$ cat config.mk
export PLATFORM = asap7
export DESIGN_NAME = round_robin_arbiter_8_flat
export DESIGN_NICKNAME = d
export VERILOG_FILES = /design/src/rtl/round_robin_arbiter_8_pkg.sv /design/src/rtl/round_robin_arbiter_8_if.sv /design/src/rtl/round_robin_arbiter_8_picker.sv /design/src/rtl/round_robin_arbiter_8.sv /design/src/flat_wrapper.sv
export SDC_FILE = /design/constraint.sdc
export NUM_CORES = 1
export LEC_CHECK = 0
export ABC_AREA = 1
export BUFFER_PORTS_ARGS = -buffer_cell BUFx2_ASAP7_75t_R
export CORE_ASPECT_RATIO = 1.25
export CORE_MARGIN = 1.5
export CORE_UTILIZATION = 62
export CORNER = TC
export DETAILED_ROUTE_END_ITERATION = 10
export PLACE_DENSITY = 0.9
export SLEW_MARGIN = 30
export SYNTH_ARGS = -nofsm -noshare
export SYNTH_HDL_FRONTEND = slang
export SYNTH_SLANG_ARGS = --single-unit
$ cat constraint.sdc
# times in ps, capacitances in fF
create_clock -name GlobalClock -period 1510 [get_ports GlobalClock]
set_clock_uncertainty 5 [all_clocks]
set_input_delay 377.5 -clock GlobalClock [delete_from_list [all_inputs] [get_ports GlobalClock]]
set_output_delay 377.5 -clock GlobalClock [all_outputs]
set_load 0.5 [all_outputs]
$ cat src/rtl/round_robin_arbiter_8_pkg.sv
// Shared types and sizes for the eight-way round-robin arbiter.
// Imported by the interface, the picker and the top.
package round_robin_arbiter_8_pkg;

  localparam int NUM_REQ = 8;
  localparam int IDX_W   = 3;
  localparam int CNT_W   = 8;

  typedef enum logic {
    IDLE    = 1'b0,
    GRANTED = 1'b1
  } state_t;

  function automatic logic [NUM_REQ-1:0] onehot(
    input logic [IDX_W-1:0] i
  );
    return NUM_REQ'(1) << i;
  endfunction

endpackage

$ cat src/rtl/round_robin_arbiter_8_if.sv
// Request/grant bundle between the requesting blocks and the arbiter.
// The arbiter takes the slave view; requesters take the master view.
interface round_robin_arbiter_8_if;
  import round_robin_arbiter_8_pkg::*;

  logic               ClockEnable;
  logic [NUM_REQ-1:0] Request;
  logic [NUM_REQ-1:0] Grant;
  logic               GrantValid;
  logic [IDX_W-1:0]   GrantIndex;

  modport master (
    output ClockEnable,
    output Request,
    input  Grant,
    input  GrantValid,
    input  GrantIndex
  );

  modport slave (
    input  ClockEnable,
    input  Request,
    output Grant,
    output GrantValid,
    output GrantIndex
  );

endinterface

$ cat src/rtl/round_robin_arbiter_8_picker.sv
// Combinational round-robin pick: rotate by ptr, find first set,
// then add ptr back so the result is an absolute requester index.
module rr_priority_picker
  import round_robin_arbiter_8_pkg::*;
(
  input  logic [NUM_REQ-1:0] req_eff,
  input  logic [IDX_W-1:0]   ptr,
  input  logic               exclude_en,
  input  logic [IDX_W-1:0]   exclude_idx,
  output logic               found,
  output logic [IDX_W-1:0]   idx
);

  logic [NUM_REQ-1:0]   cand;
  logic [NUM_REQ-1:0]   rot;
  logic [2*NUM_REQ-1:0] dbl;
  logic [IDX_W-1:0]     off;

  always_comb begin
    cand = req_eff;
    if (exclude_en) begin
      cand[exclude_idx] = 1'b0;
    end
    dbl   = {cand, cand} >> ptr;
    rot   = dbl[NUM_REQ-1:0];
    found = 1'b0;
    off   = '0;
    for (int j = NUM_REQ - 1; j >= 0; j--) begin
      if (rot[j]) begin
        found = 1'b1;
        off   = IDX_W'(j);
      end
    end
    idx = off + ptr;
  end

endmodule

$ cat src/rtl/round_robin_arbiter_8.sv
// Eight-requester round-robin arbiter with registered one-hot grant,
// per-bit request inversion and an optional maximum hold time.
module round_robin_arbiter_8
  import round_robin_arbiter_8_pkg::*;
#(
  parameter logic [NUM_REQ-1:0] BubblesMask   = '0,
  parameter int                 MaxHoldCycles = 0
) (
  input logic                    GlobalClock,
  input logic                    Reset,
  round_robin_arbiter_8_if.slave bus
);

  localparam logic [CNT_W-1:0] MAX_HOLD = CNT_W'(MaxHoldCycles);
  localparam logic [CNT_W-1:0] CNT_SAT  = '1;

  state_t             state_q, state_d;
  logic [IDX_W-1:0]   ptr_q, ptr_d;
  logic [CNT_W-1:0]   cnt_q, cnt_d;
  logic [NUM_REQ-1:0] grant_q, grant_d;
  logic [IDX_W-1:0]   idx_q, idx_d;

  logic [NUM_REQ-1:0] req_eff;
  logic [IDX_W-1:0]   pick_ptr;
  logic [IDX_W-1:0]   pick_idx;
  logic               pick_found;
  logic               granted;
  logic               others;
  logic               hold_ok;

  assign req_eff  = bus.Request ^ BubblesMask;
  assign granted  = (state_q == GRANTED);
  assign pick_ptr = granted ? idx_q + IDX_W'(1) : ptr_q;
  assign others   = |(req_eff & ~onehot(idx_q));
  assign hold_ok  = req_eff[idx_q] &&
                    (MAX_HOLD == '0 ||
                     cnt_q < MAX_HOLD ||
                     !others);

  // While granted, the holder is always excluded from the re-pick
  rr_priority_picker u_picker (
    .req_eff     (req_eff),
    .ptr         (pick_ptr),
    .exclude_en  (granted),
    .exclude_idx (idx_q),
    .found       (pick_found),
    .idx         (pick_idx)
  );

  always_comb begin
    state_d = state_q;
    ptr_d   = ptr_q;
    cnt_d   = cnt_q;
    grant_d = grant_q;
    idx_d   = idx_q;
    unique case (state_q)
      IDLE: begin
        if (pick_found) begin
          state_d = GRANTED;
          grant_d = onehot(pick_idx);
          idx_d   = pick_idx;
          cnt_d   = CNT_W'(1);
        end
      end
      GRANTED: begin
        if (hold_ok) begin
          if (cnt_q != CNT_SAT) begin
            cnt_d = cnt_q + CNT_W'(1);
          end
        end else begin
          ptr_d = pick_ptr;
          if (pick_found) begin
            grant_d = onehot(pick_idx);
            idx_d   = pick_idx;
            cnt_d   = CNT_W'(1);
          end else begin
            state_d = IDLE;
            grant_d = '0;
            idx_d   = '0;
            cnt_d   = '0;
          end
        end
      end
      default: begin
        state_d = IDLE;
      end
    endcase
  end

  always_ff @(posedge GlobalClock or posedge Reset) begin
    if (Reset) begin
      state_q <= IDLE;
      ptr_q   <= '0;
      cnt_q   <= '0;
      grant_q <= '0;
      idx_q   <= '0;
    end else if (bus.ClockEnable) begin
      state_q <= state_d;
      ptr_q   <= ptr_d;
      cnt_q   <= cnt_d;
      grant_q <= grant_d;
      idx_q   <= idx_d;
    end
  end

  assign bus.Grant      = grant_q;
  assign bus.GrantValid = |grant_q;
  assign bus.GrantIndex = idx_q;

endmodule

$ cat src/flat_wrapper.sv
// flat-port wrapper written by rule: the top's interface ports become plain ports
module round_robin_arbiter_8_flat import round_robin_arbiter_8_pkg::*;
#(
  parameter logic [NUM_REQ-1:0] BubblesMask   = '0,
  parameter int                 MaxHoldCycles = 0
)
  (GlobalClock, Reset, bus_ClockEnable, bus_Request, bus_Grant, bus_GrantValid, bus_GrantIndex);
  round_robin_arbiter_8_if bus_i ();
  input logic GlobalClock;
  input logic Reset;
  input wire logic [$bits(bus_i.ClockEnable)-1:0] bus_ClockEnable;
  input wire logic [$bits(bus_i.Request)-1:0] bus_Request;
  output wire logic [$bits(bus_i.Grant)-1:0] bus_Grant;
  output wire logic [$bits(bus_i.GrantValid)-1:0] bus_GrantValid;
  output wire logic [$bits(bus_i.GrantIndex)-1:0] bus_GrantIndex;
  assign bus_i.ClockEnable = bus_ClockEnable;
  assign bus_i.Request = bus_Request;
  assign bus_Grant = bus_i.Grant;
  assign bus_GrantValid = bus_i.GrantValid;
  assign bus_GrantIndex = bus_i.GrantIndex;
  round_robin_arbiter_8 #(.BubblesMask(BubblesMask), .MaxHoldCycles(MaxHoldCycles)) u_core (.GlobalClock(GlobalClock), .Reset(Reset), .bus(bus_i));
endmodule
==> results of run 1 <==
==> Yosys cell counts, types with 2 or more instances <==
master,instances
AND2x2,9
AND3x1,2
AND3x2,2
AO21x1,5
AO21x2,2
AOI211x1,3
AOI21x1,20
BUFx3,3
DFFASRHQNx1,15
INVx1,28
INVx2,3
INVx3,2
INVx5,2
NAND2x1,32
NAND2x2,5
NAND3x1,4
NOR2x1,24
NOR2x2,3
NOR3x1,4
OA21x2,7
OAI21x1,34
OAI22x1,3
OR2x2,2
OR3x1,2
XOR2x2,8
==> cell type report <==
| class | instances | share of cell area |
|---|---|---|
| Inverter | 35 | 0.0559 |
| Tie cell | 15 | 0.0210 |
| Sequential cell | 15 | 0.182 |
| Clock buffer | 4 | 0.00932 |
| Tap cell | 54 | 0.0503 |
| Timing Repair Buffer | 22 | 0.0513 |
| Multi-Input combinational cell | 178 | 0.630 |
==> final timing paths <==
kind | slack (ps) | from | endpoint
worst max-delay path | 770 | bus_Request[7] | u_core.bus.Grant[0]
worst min-delay path | 68 | u_core.bus.Grant[3] | u_core.bus.Grant[3]
worst max register to register | 920 | u_core.granted | u_core.bus.Grant[4]
worst min register to register | 68 | u_core.bus.Grant[3] | u_core.bus.Grant[3]
max in group asynchronous | 1122 | Reset | u_core.bus.Grant[7]
min in group asynchronous | 353 | Reset | u_core.ptr_q[2]
==> critical path, delay by kind of cell <==
kind	cells	cell delay (ps)
adder cells (fa/ha/maj)	1	93
buffers and inverters	3	75
AO/OA/AOI/OAI	6	93
AND/OR/NAND/NOR	6	118
==> cells by family (layout without fill, tap and decap cells) <==
group / after synthesis / count (layout) / share of synthesized area
AND/OR/NAND/NOR: 91 / 91 / 0.324
AO/OA/AOI/OAI: 77 / 77 / 0.321
buffers and inverters: 41 / 61 / 0.0906
flip-flops: 15 / 15 / 0.203
XOR/XNOR: 9 / 9 / 0.0516
adder cells (fa/ha/maj): 1 / 1 / 0.00729
other: 1 / 15 / 0.00156
==> per-layer routing <==
layer / GRT usage / vias to the layer above / wire length [um]
M5: 0.0204 / 0 / 14
M4: 0.0102 / 12 / 28
M3: 0.164 / 90 / 283
M6: 0 / 0 / 0
M7: 0 / - / 0
M2: 0.130 / 1085 / 165
M1: - / 819 / -
==> cell usage in the layout (no fill, tap or decap) <==
cell,n
AND2x2,9
AND3x1,2
AND3x2,2
AO21x1,5
AO21x2,2
AO32x1,1
AOI211x1,3
AOI21x1,20
AOI22x1,1
BUFx2,26
DFFASRHQNx1,15
FAx1,1
INVx1,28
INVx2,3
INVx3,2
INVx5,2
NAND2x1,32
NAND2x2,5
NAND3x1,4
NOR2x1,24
NOR2x2,3
NOR3x1,4
OA211x2,1
OA21x2,7
OAI21x1,34
OAI22x1,3
OR2x2,2
OR3x1,2
OR4x1,1
OR5x1,1
TIEHIx1,15
XNOR2x2,1
XOR2x2,8
==> stage by stage <==
stage / instances / hold WS, ps / setup slack (ps) / area, um^2 / utilization
detailed placement: 319 / 69.6 / 719 / 31.0 / 0.709
global placement: 319 / 69.4 / 726 / 31.0 / 0.709
CTS: 323 / 68.7 / 769 / 31.3 / 0.716
finish: 323 / 68.3 / 770 / 31.3 / 0.716
floorplan: 249 / 67.1 / 773 / 28.6 / -
global route: 323 / 70.6 / 750 / 31.3 / 0.716
==> flip-flops by register name, indices dropped and copies added, names as in the netlist <==
signal,flops
u_core.bus.GrantIndex,3
u_core.ptr_q,3
u_core.bus.Grant,8
u_core.granted,1
==> key figures, run 1 <==
Run status
  – Status: finished, final reports clean

Synthesis
  – Share of the synthesized area in the top cell type: 0.203
  – Syn Area/Cell: 0.119 um^2
  – Yosys reg bits: 15
  – Yosys cell types: 36
  – Ys Warns: 1
  – Seq/Total Area, Yosys: 0.203
  – Post-synth ARST share: 1.00
  – Cell area after synthesis: 28.0 um^2
  – Post-synth top area cell: DFFASRHQNx1
  – Main synth FF type: DFFASRHQNx1
  – Area contributors post-synth: DFFASRHQNx1 20%, OAI21x1 14%, NAND2x1 10%
  – Cells after Synth: 235

Critical path
  – Slowest-stage cell, CP: FAx1
  – Largest fanout on the critical path: 3
  – Setup crit start kind: input port
  – CP Data Arrival Time: 758 ps
  – Req. time, crit path: 1528 ps
  – Crit-path cells: BUFx2 -> INVx1 -> AOI21x1 -> NOR2x1 -> OAI21x1 -> NAND2x1 -> NAND2x1 -> NAND2x1 -> AOI21x1 -> OAI21x1 -> AOI21x1 -> NAND2x1 -> FAx1 -> INVx1 -> NAND3x1 -> OAI21x1
  – Worst Reg-to-Reg Cells: 16
  – Crit Path Category: input port to register
  – Most used cell, CP: NAND2x1
  – Endpoint class of the critical path: register
  – Crit-path max cell delay: 93 ps

Cells and area
  – Layout Nets: 282
  – Filler Cell Count: 253
  – Area Growth Syn to Fin: 11.8%
  – N_diodes: 0
  – Share of post-route cells with drive strength above 1: 0.271
  – Multi-input gate area: 19.7 um^2
  – Seq. cell area: 5.69 um^2

CTS
  – Hold buffers post-CTS: 0
  – PostCTS Resize Cnt: 0
  – Clock transition at path regs: 25 ps
  – Clock root buffer: BUFx2
  – Max clock buf depth: 2
  – H-tree levels: 1
  – Setup Buffers After CTS: 0
  – CTS tree: built
  – Skew-Pair Late Insertion Delay: 42 ps
  – Total clock sinks: 15
  – CTS Buf Count: 3

Die
  – DIE AREA: 94.7 um^2
  – Top Ports: 23
  – Die H: 10.5 um
  – Rows: 27
  – Die extent in x: 9.01 um
  – Placeable Area: 43.7 um^2
  – Initial Utilization: 0.641

GRT
  – Vias in the first global route: 1966
  – Total Routing Usage GR: 0.0685
  – First-pass GRT wire length: 853 um
  – Largest net degree at the start of global routing: 16
  – Grt ovf: 0

Detailed routing
  – Vias per inst: 6.21
  – Drt drc: 0
  – First-pass DRT Iterations: 3
  – Total wire length: 492 um
  – Initial DRC Count: 34
  – Post-DRT Antenna Nets: 0
  – Vias: 2006
  – Wire per inst: 1.52 um

Worst hold path
  – Min-delay worst type: register to register
  – Hold Path Cell Cnt: 3

STA
  – Worst-Margin Slew: 124 ps
  – Fin. max-slew vios: 0
  – FMAX: 1350 MHz
  – Relative slew slack: 0.612
  – Fin. Hold Viols: 0
  – Final setup vio count: 0
  – RSZ-0062 raised after global routing: no
  – TNS Setup: 0 ps
  – Part of the cycle the worst path needs: 0.490
  – Min Tclk post-route: 740 ps

Placed design
  – Gp weighted congestion: 0.575
  – Input/output buffers: 22
  – Post-DP HPWL: 437 um

Run
  – Maximum capacitance violations: 0
Power of run 1 is not shown: default switching activity piles up to over one toggle a cycle in this logic, so the estimate is an artifact.
==> run 2, diff against run 1 <==
--- a/config.mk
+++ b/config.mk
@@ -5,14 +5,14 @@
 export SDC_FILE = /design/constraint.sdc
 export NUM_CORES = 1
 export LEC_CHECK = 0
-export ABC_AREA = 1
+export ABC_AREA = 0
 export BUFFER_PORTS_ARGS = -buffer_cell BUFx2_ASAP7_75t_R
 export CORE_ASPECT_RATIO = 1.25
 export CORE_MARGIN = 1.5
-export CORE_UTILIZATION = 62
+export CORE_UTILIZATION = 53
 export CORNER = TC
 export DETAILED_ROUTE_END_ITERATION = 10
-export PLACE_DENSITY = 0.9
+export PLACE_DENSITY = 0.83
 export SLEW_MARGIN = 30
 export SYNTH_ARGS = -nofsm -noshare
 export SYNTH_HDL_FRONTEND = slang
==> constraint.sdc (replaced) <==
# times in ps, capacitances in fF
create_clock -name GlobalClock -period 650 [get_ports GlobalClock]
set_clock_uncertainty 5 [all_clocks]
set_input_delay 162.5 -clock GlobalClock [delete_from_list [all_inputs] [get_ports GlobalClock]]
set_output_delay 162.5 -clock GlobalClock [all_outputs]
set_load 0.5 [all_outputs]
==> run 2 against run 1 <==
Compared with the run above:
- worst setup slack worse by 690 ps
- synthesized area is 9.8% lower
- cell count is 11% lower
- non-clock buffer count is 3 higher
- die area is 3.8% higher
- global-route usage is 0.20 points lower
- worst hold slack worse by 12 ps
- critical endpoint is now u_core.bus.Grant[3]
==> key figures, run 2 <==
CTS
  – Total clock sinks: 15
  – Clock transition at path regs: 27 ps
  – PostCTS Resize Cnt: 0
  – Setup Buffers After CTS: 0
  – Max clock buf depth: 2
  – H-tree levels: 1
  – CTS tree: built
  – Hold buffers post-CTS: 0
  – CTS Buf Count: 3
  – Clock root buffer: BUFx2
  – Skew-Pair Late Insertion Delay: 43 ps

Critical path
  – Reg-to-reg startpoint: u_core.ptr_q[1]
  – Largest fanout on the critical path: 15
  – Slowest-stage cell, CP: DFFASRHQNx1
  – Crit Reg-Reg Endpoint: u_core.bus.Grant[3]
  – Reg2reg setup slack: 79 ps
  – Crit-path max cell delay: 75 ps
  – Setup crit start kind: register
  – Worst Reg-to-Reg Cells: 12
  – Crit Path Category: register to register
  – Req. time, crit path: 672 ps
  – Endpoint class of the critical path: register
  – Crit-path cells: NAND2x1 -> OA21x2 -> INVx3 -> OA211x2 -> AO221x1 -> OR2x2 -> OA211x2 -> AOI21x1 -> OR2x2 -> FAx1 -> AND3x2 -> AO32x2
  – CP Data Arrival Time: 593 ps

STA
  – Part of the cycle the worst path needs: 0.878
  – FMAX: 1750 MHz
  – Fin. max-slew vios: 0
  – Worst-Margin Slew: 129 ps
  – RSZ-0062 raised after global routing: no
  – TNS Setup: 0 ps
  – Relative slew slack: 0.598
  – Final setup vio count: 0
  – Min Tclk post-route: 571 ps
  – Fin. Hold Viols: 0

Die
  – Die H: 10.7 um
  – Die extent in x: 9.17 um
  – DIE AREA: 98.3 um^2
  – Placeable Area: 46.5 um^2
  – Top Ports: 23
  – Initial Utilization: 0.543
  – Rows: 28

Worst hold path
  – Worst hold path endpoint: u_core.bus.Grant[0]
  – Hold Path Cell Cnt: 1
  – Min-delay worst type: register to register
  – Worst hold start: u_core.bus.Grant[0]

Cells and area
  – Layout Nets: 245
  – Max FFs per register: 8
  – N_diodes: 0
  – Filler Cell Count: 267
  – Seq. cell area: 5.69 um^2
  – Most common cell after layout, fill and taps aside: BUFx2
  – Share of post-route cells with drive strength above 1: 0.431
  – Most frequent cells in the layout: 26 x BUFx2, 18 x OA211x2, 17 x INVx1
  – Multi-input gate area: 17.5 um^2
  – Area Growth Syn to Fin: 13.0%

Synthesis
  – Share of the synthesized area in the top cell type: 0.225
  – Ys Warns: 1
  – Count leader, synth: OA211x2
  – Post-synth top area cell: DFFASRHQNx1
  – Cell area after synthesis: 25.3 um^2
  – Area contributors post-synth: DFFASRHQNx1 23%, OA211x2 8.3%, AO21x1 5.2%
  – Syn Area/Cell: 0.127 um^2
  – Seq/Total Area, Yosys: 0.225
  – Yosys reg bits: 15
  – Main synth FF type: DFFASRHQNx1
  – Cells after Synth: 199
  – Top cells by count, synth: 18 x OA211x2, 17 x INVx1, 15 x AO21x1, 15 x DFFASRHQNx1
  – Post-synth ARST share: 1.00
  – Yosys cell types: 44

GRT
  – First-pass GRT wire length: 864 um
  – Vias in the first global route: 1872
  – Grt ovf: 0
  – Largest net degree at the start of global routing: 22
  – Total Routing Usage GR: 0.0665

Placed design
  – Input/output buffers: 22
  – Gp weighted congestion: 0.544
  – Post-DP HPWL: 416 um

Detailed routing
  – Post-DRT Antenna Nets: 0
  – Drt drc: 0
  – Total wire length: 537 um
  – Initial DRC Count: 85
  – Vias per inst: 7.56
  – First-pass DRT Iterations: 2
  – Vias: 2176
  – Wire per inst: 1.86 um

Run
  – Maximum capacitance violations: 0

Run status
  – Status: finished, final reports clean
[run 2: cell types whose count changed after synthesis, sizes merged, moves of 8 or more]
cell and delta:
OR2 +8, OR4 +8, OAI21 -32, AO21 +9
NAND2 -27, OA211 +17, INV -15, NOR2 -21
AOI21 -15
[run 2: critical path: cells and delay by family, from the launching register on]
kind	cells	cell delay [ps]
AOI/OAI and AO/OA	6	230
DFF	1	75
buffers and inverters	1	24
and+or+nand+nor	4	152
adders and majority gates	1	64
[run 2: cells by family after synthesis]
| family | after synthesis | synth area share |
|---|---|---|
| other cells | 1 | 0.00173 |
| buf+inv | 30 | 0.0814 |
| fa+ha+maj | 2 | 0.0133 |
| xor+xnor | 6 | 0.0387 |
| compound gates | 76 | 0.372 |
| simple gates | 69 | 0.268 |
| flops | 15 | 0.225 |
[run 2: routing by layer]
layer / global-route usage / up-vias / routed length [um]
M4: 0.0106 / 23 / 47
M7: 0 / - / 0
M5: 0.0245 / 0 / 22
M2: 0.139 / 1200 / 181
M1: - / 798 / -
M6: 0 / 0 / 0
M3: 0.146 / 155 / 286
[run 2: how the worst max path moves through the flow]
stage | cells past startpoint | endpoint | from
floorplan | 11 | u_core.bus.Grant[3] | bus_Request[7]
global placement | 13 | u_core.bus.Grant[0] | bus_Request[4]
detailed placement | 11 | u_core.bus.Grant[3] | bus_Request[7]
CTS | 12 | u_core.bus.Grant[3] | u_core.ptr_q[1]
global route | 12 | u_core.bus.Grant[7] | u_core.ptr_q[1]
finish | 12 | u_core.bus.Grant[3] | u_core.ptr_q[1]
[run 2: layout make-up]
type | count | share of cell area
flip-flops and latches | 15 | 0.199
multi-input cells | 153 | 0.612
well taps | 56 | 0.0572
tie cells | 15 | 0.0230
inverters | 20 | 0.0332
clock buffers | 4 | 0.0102
repair buffers | 25 | 0.0654
[run 2: stage by stage]
step | util | hold slack, ps | cells | instance area (um^2) | worst slack (ps)
after global routing | 0.613 | 59.1 | 288 | 28.5 | 64.9
after floorplan | - | 52.5 | 213 | 25.9 | 112
after global placement | 0.607 | 57.5 | 284 | 28.3 | 67.9
after detailed placement | 0.607 | 58.0 | 284 | 28.3 | 63.9
after CTS | 0.613 | 56.9 | 288 | 28.5 | 87.1
final | 0.613 | 55.8 | 288 | 28.5 | 79.3
Power of run 2 is left out for the same reason.
==> run 3, diff against run 2 <==
--- a/config.mk
+++ b/config.mk
@@ -9,10 +9,10 @@
 export BUFFER_PORTS_ARGS = -buffer_cell BUFx2_ASAP7_75t_R
 export CORE_ASPECT_RATIO = 1.25
 export CORE_MARGIN = 1.5
-export CORE_UTILIZATION = 53
+export CORE_UTILIZATION = 59
 export CORNER = TC
 export DETAILED_ROUTE_END_ITERATION = 10
-export PLACE_DENSITY = 0.83
+export PLACE_DENSITY = 0.87
 export SLEW_MARGIN = 30
 export SYNTH_ARGS = -nofsm -noshare
 export SYNTH_HDL_FRONTEND = slang
==> constraint.sdc (replaced) <==
# times in ps, capacitances in fF
create_clock -name GlobalClock -period 540 [get_ports GlobalClock]
set_clock_uncertainty 5 [all_clocks]
set_input_delay 135 -clock GlobalClock [delete_from_list [all_inputs] [get_ports GlobalClock]]
set_output_delay 135 -clock GlobalClock [all_outputs]
set_load 0.5 [all_outputs]
==> run 3 against run 2 <==
Compared with the run above:
- routed wire length increased by 2.8%
- register-to-register slack got worse by 64 ps
- worst setup slack worse by 64 ps
- fmax grew 8.8%
- critical path type unchanged
- critical endpoint is now u_core.bus.Grant[7]
- largest cell class unchanged
==> key figures, run 3 (synthesis results as in run 2) <==
STA
  – TNS Setup: 0 ps
  – Fin. Hold Viols: 0
  – Fin. max-slew vios: 0
  – Worst-Margin Slew: 126 ps
  – Min Tclk post-route: 525 ps
  – RSZ-0062 raised after global routing: no
  – Final setup vio count: 0
  – Part of the cycle the worst path needs: 0.972
  – FMAX: 1910 MHz
  – Relative slew slack: 0.607

Detailed routing
  – Vias: 2196
  – Initial DRC Count: 65
  – First-pass DRT Iterations: 4
  – Post-DRT Antenna Nets: 0
  – Vias per inst: 7.37
  – Drt drc: 0
  – Total wire length: 552 um
  – Wire per inst: 1.85 um

GRT
  – Largest net degree at the start of global routing: 22
  – GR Util M2: 0.164
  – Grt ovf: 0
  – Vias in the first global route: 1922
  – First-pass GRT wire length: 898 um
  – GRT busiest layer: M2
  – Total Routing Usage GR: 0.0734
  – M3 usage: 0.154
  – Global-route track usage on M4: 0.0140

CTS
  – Clock transition at path regs: 30 ps
  – H-tree levels: 1
  – Skew-Pair Late Insertion Delay: 45 ps
  – Max clock buf depth: 2
  – Clock root buffer: BUFx2
  – Total clock sinks: 15
  – CTS Buf Count: 3
  – CTS tree: built
  – PostCTS Resize Cnt: 0

Run
  – Maximum capacitance violations: 0

Critical path
  – Setup crit start kind: register
  – Req. time, crit path: 563 ps
  – Slowest-stage cell, CP: DFFASRHQNx1
  – Crit-path max cell delay: 67 ps
  – Crit-path cells: XOR2x2 -> OA21x2 -> INVx3 -> OA211x2 -> AO221x1 -> OR2x2 -> OA211x2 -> AOI21x1 -> OR2x2 -> FAx1 -> BUFx3 -> AND3x2 -> AO32x2
  – WP buf/inv: 2
  – Crit Path Category: register to register
  – Largest fanout on the critical path: 15
  – Crit path max-delay family: compound AO/OA/AOI/OAI gates
  – CP Data Arrival Time: 548 ps
  – Endpoint class of the critical path: register

Die
  – DIE AREA: 91.3 um^2
  – Top Ports: 23
  – Rows: 26
  – Die H: 10.3 um
  – Die extent in x: 8.85 um
  – Placeable Area: 40.9 um^2
  – Initial Utilization: 0.617

Cells and area
  – Max FFs per register: 8
  – Layout Nets: 259
  – Most common cell after layout, fill and taps aside: BUFx2
  – Area Growth Syn to Fin: 18.0%
  – N_diodes: 0
  – Share of post-route cells with drive strength above 1: 0.463
  – Most frequent cells in the layout: 25 x BUFx2, 18 x OA211x2, 17 x INVx1

Run status
  – Status: finished, final reports clean

Placed design
  – Gp weighted congestion: 0.546
  – Input/output buffers: 22
  – Post-DP HPWL: 432 um

Worst hold path
  – Min-delay worst type: register to register
[run 3: cell count changes in the layout (fill, tap and decap cells not counted)]
cell    previous run  this run
BUFx3              3        15
BUFx6f             0         2
BUFx2             26        25
INVx4              0         1
[run 3: routing by layer]
metal / share of wire / routed length, um
M2: 0.31 / 171
M7: 0 / 0
M3: 0.53 / 294
M6: 0 / 0
M4: 0.12 / 68
M5: 0.031 / 17
[run 3: worst paths after layout]
path	start	to	slack, ps	depth (start not counted)
worst min register to register	u_core.bus.Grant[0]	u_core.bus.Grant[0]	56	1
worst max register to register	u_core.bus.GrantIndex[0]	u_core.bus.Grant[7]	15	13
worst min-delay path	u_core.bus.Grant[0]	u_core.bus.Grant[0]	56	1
min in group asynchronous	Reset	u_core.bus.Grant[5]	109	2
max in group asynchronous	Reset	u_core.ptr_q[1]	394	2
worst max-delay path	u_core.bus.GrantIndex[0]	u_core.bus.Grant[7]	15	13
[run 3: layout make-up]
cell class,instances,area (um^2)
Clock buffer,3,0.219
Clock inverter,1,0.0875
Fill cell,247,11.2
Inverter,20,0.948
Multi-Input combinational cell,153,17.5
Sequential cell,15,5.69
Tap cell,52,1.52
Tie cell,15,0.656
Timing Repair Buffer,39,3.21
[run 3: through the flow]
| step | cells | setup slack, ps | cell area, um^2 | utilization | hold slack, ps |
|---|---|---|---|---|---|
| floorplan | 213 | 19.0 | 25.9 | - | 52.5 |
| global placement | 289 | 5.02 | 29.0 | 0.708 | 56.3 |
| detailed placement | 289 | 1.24 | 29.0 | 0.708 | 57.1 |
| CTS | 293 | 11.3 | 29.3 | 0.715 | 55.4 |
| global route | 298 | 0.814 | 29.8 | 0.728 | 59.1 |
| finish | 298 | 15.2 | 29.8 | 0.728 | 55.7 |
[run 3: what timing repair did]
action / 4_1_cts / 5_1_grt
endpoints found under the setup margin: 0 / 6
hold buffers: 0 / 0
setup buffers: 0 / 5
Power of run 3 is left out for the same reason.
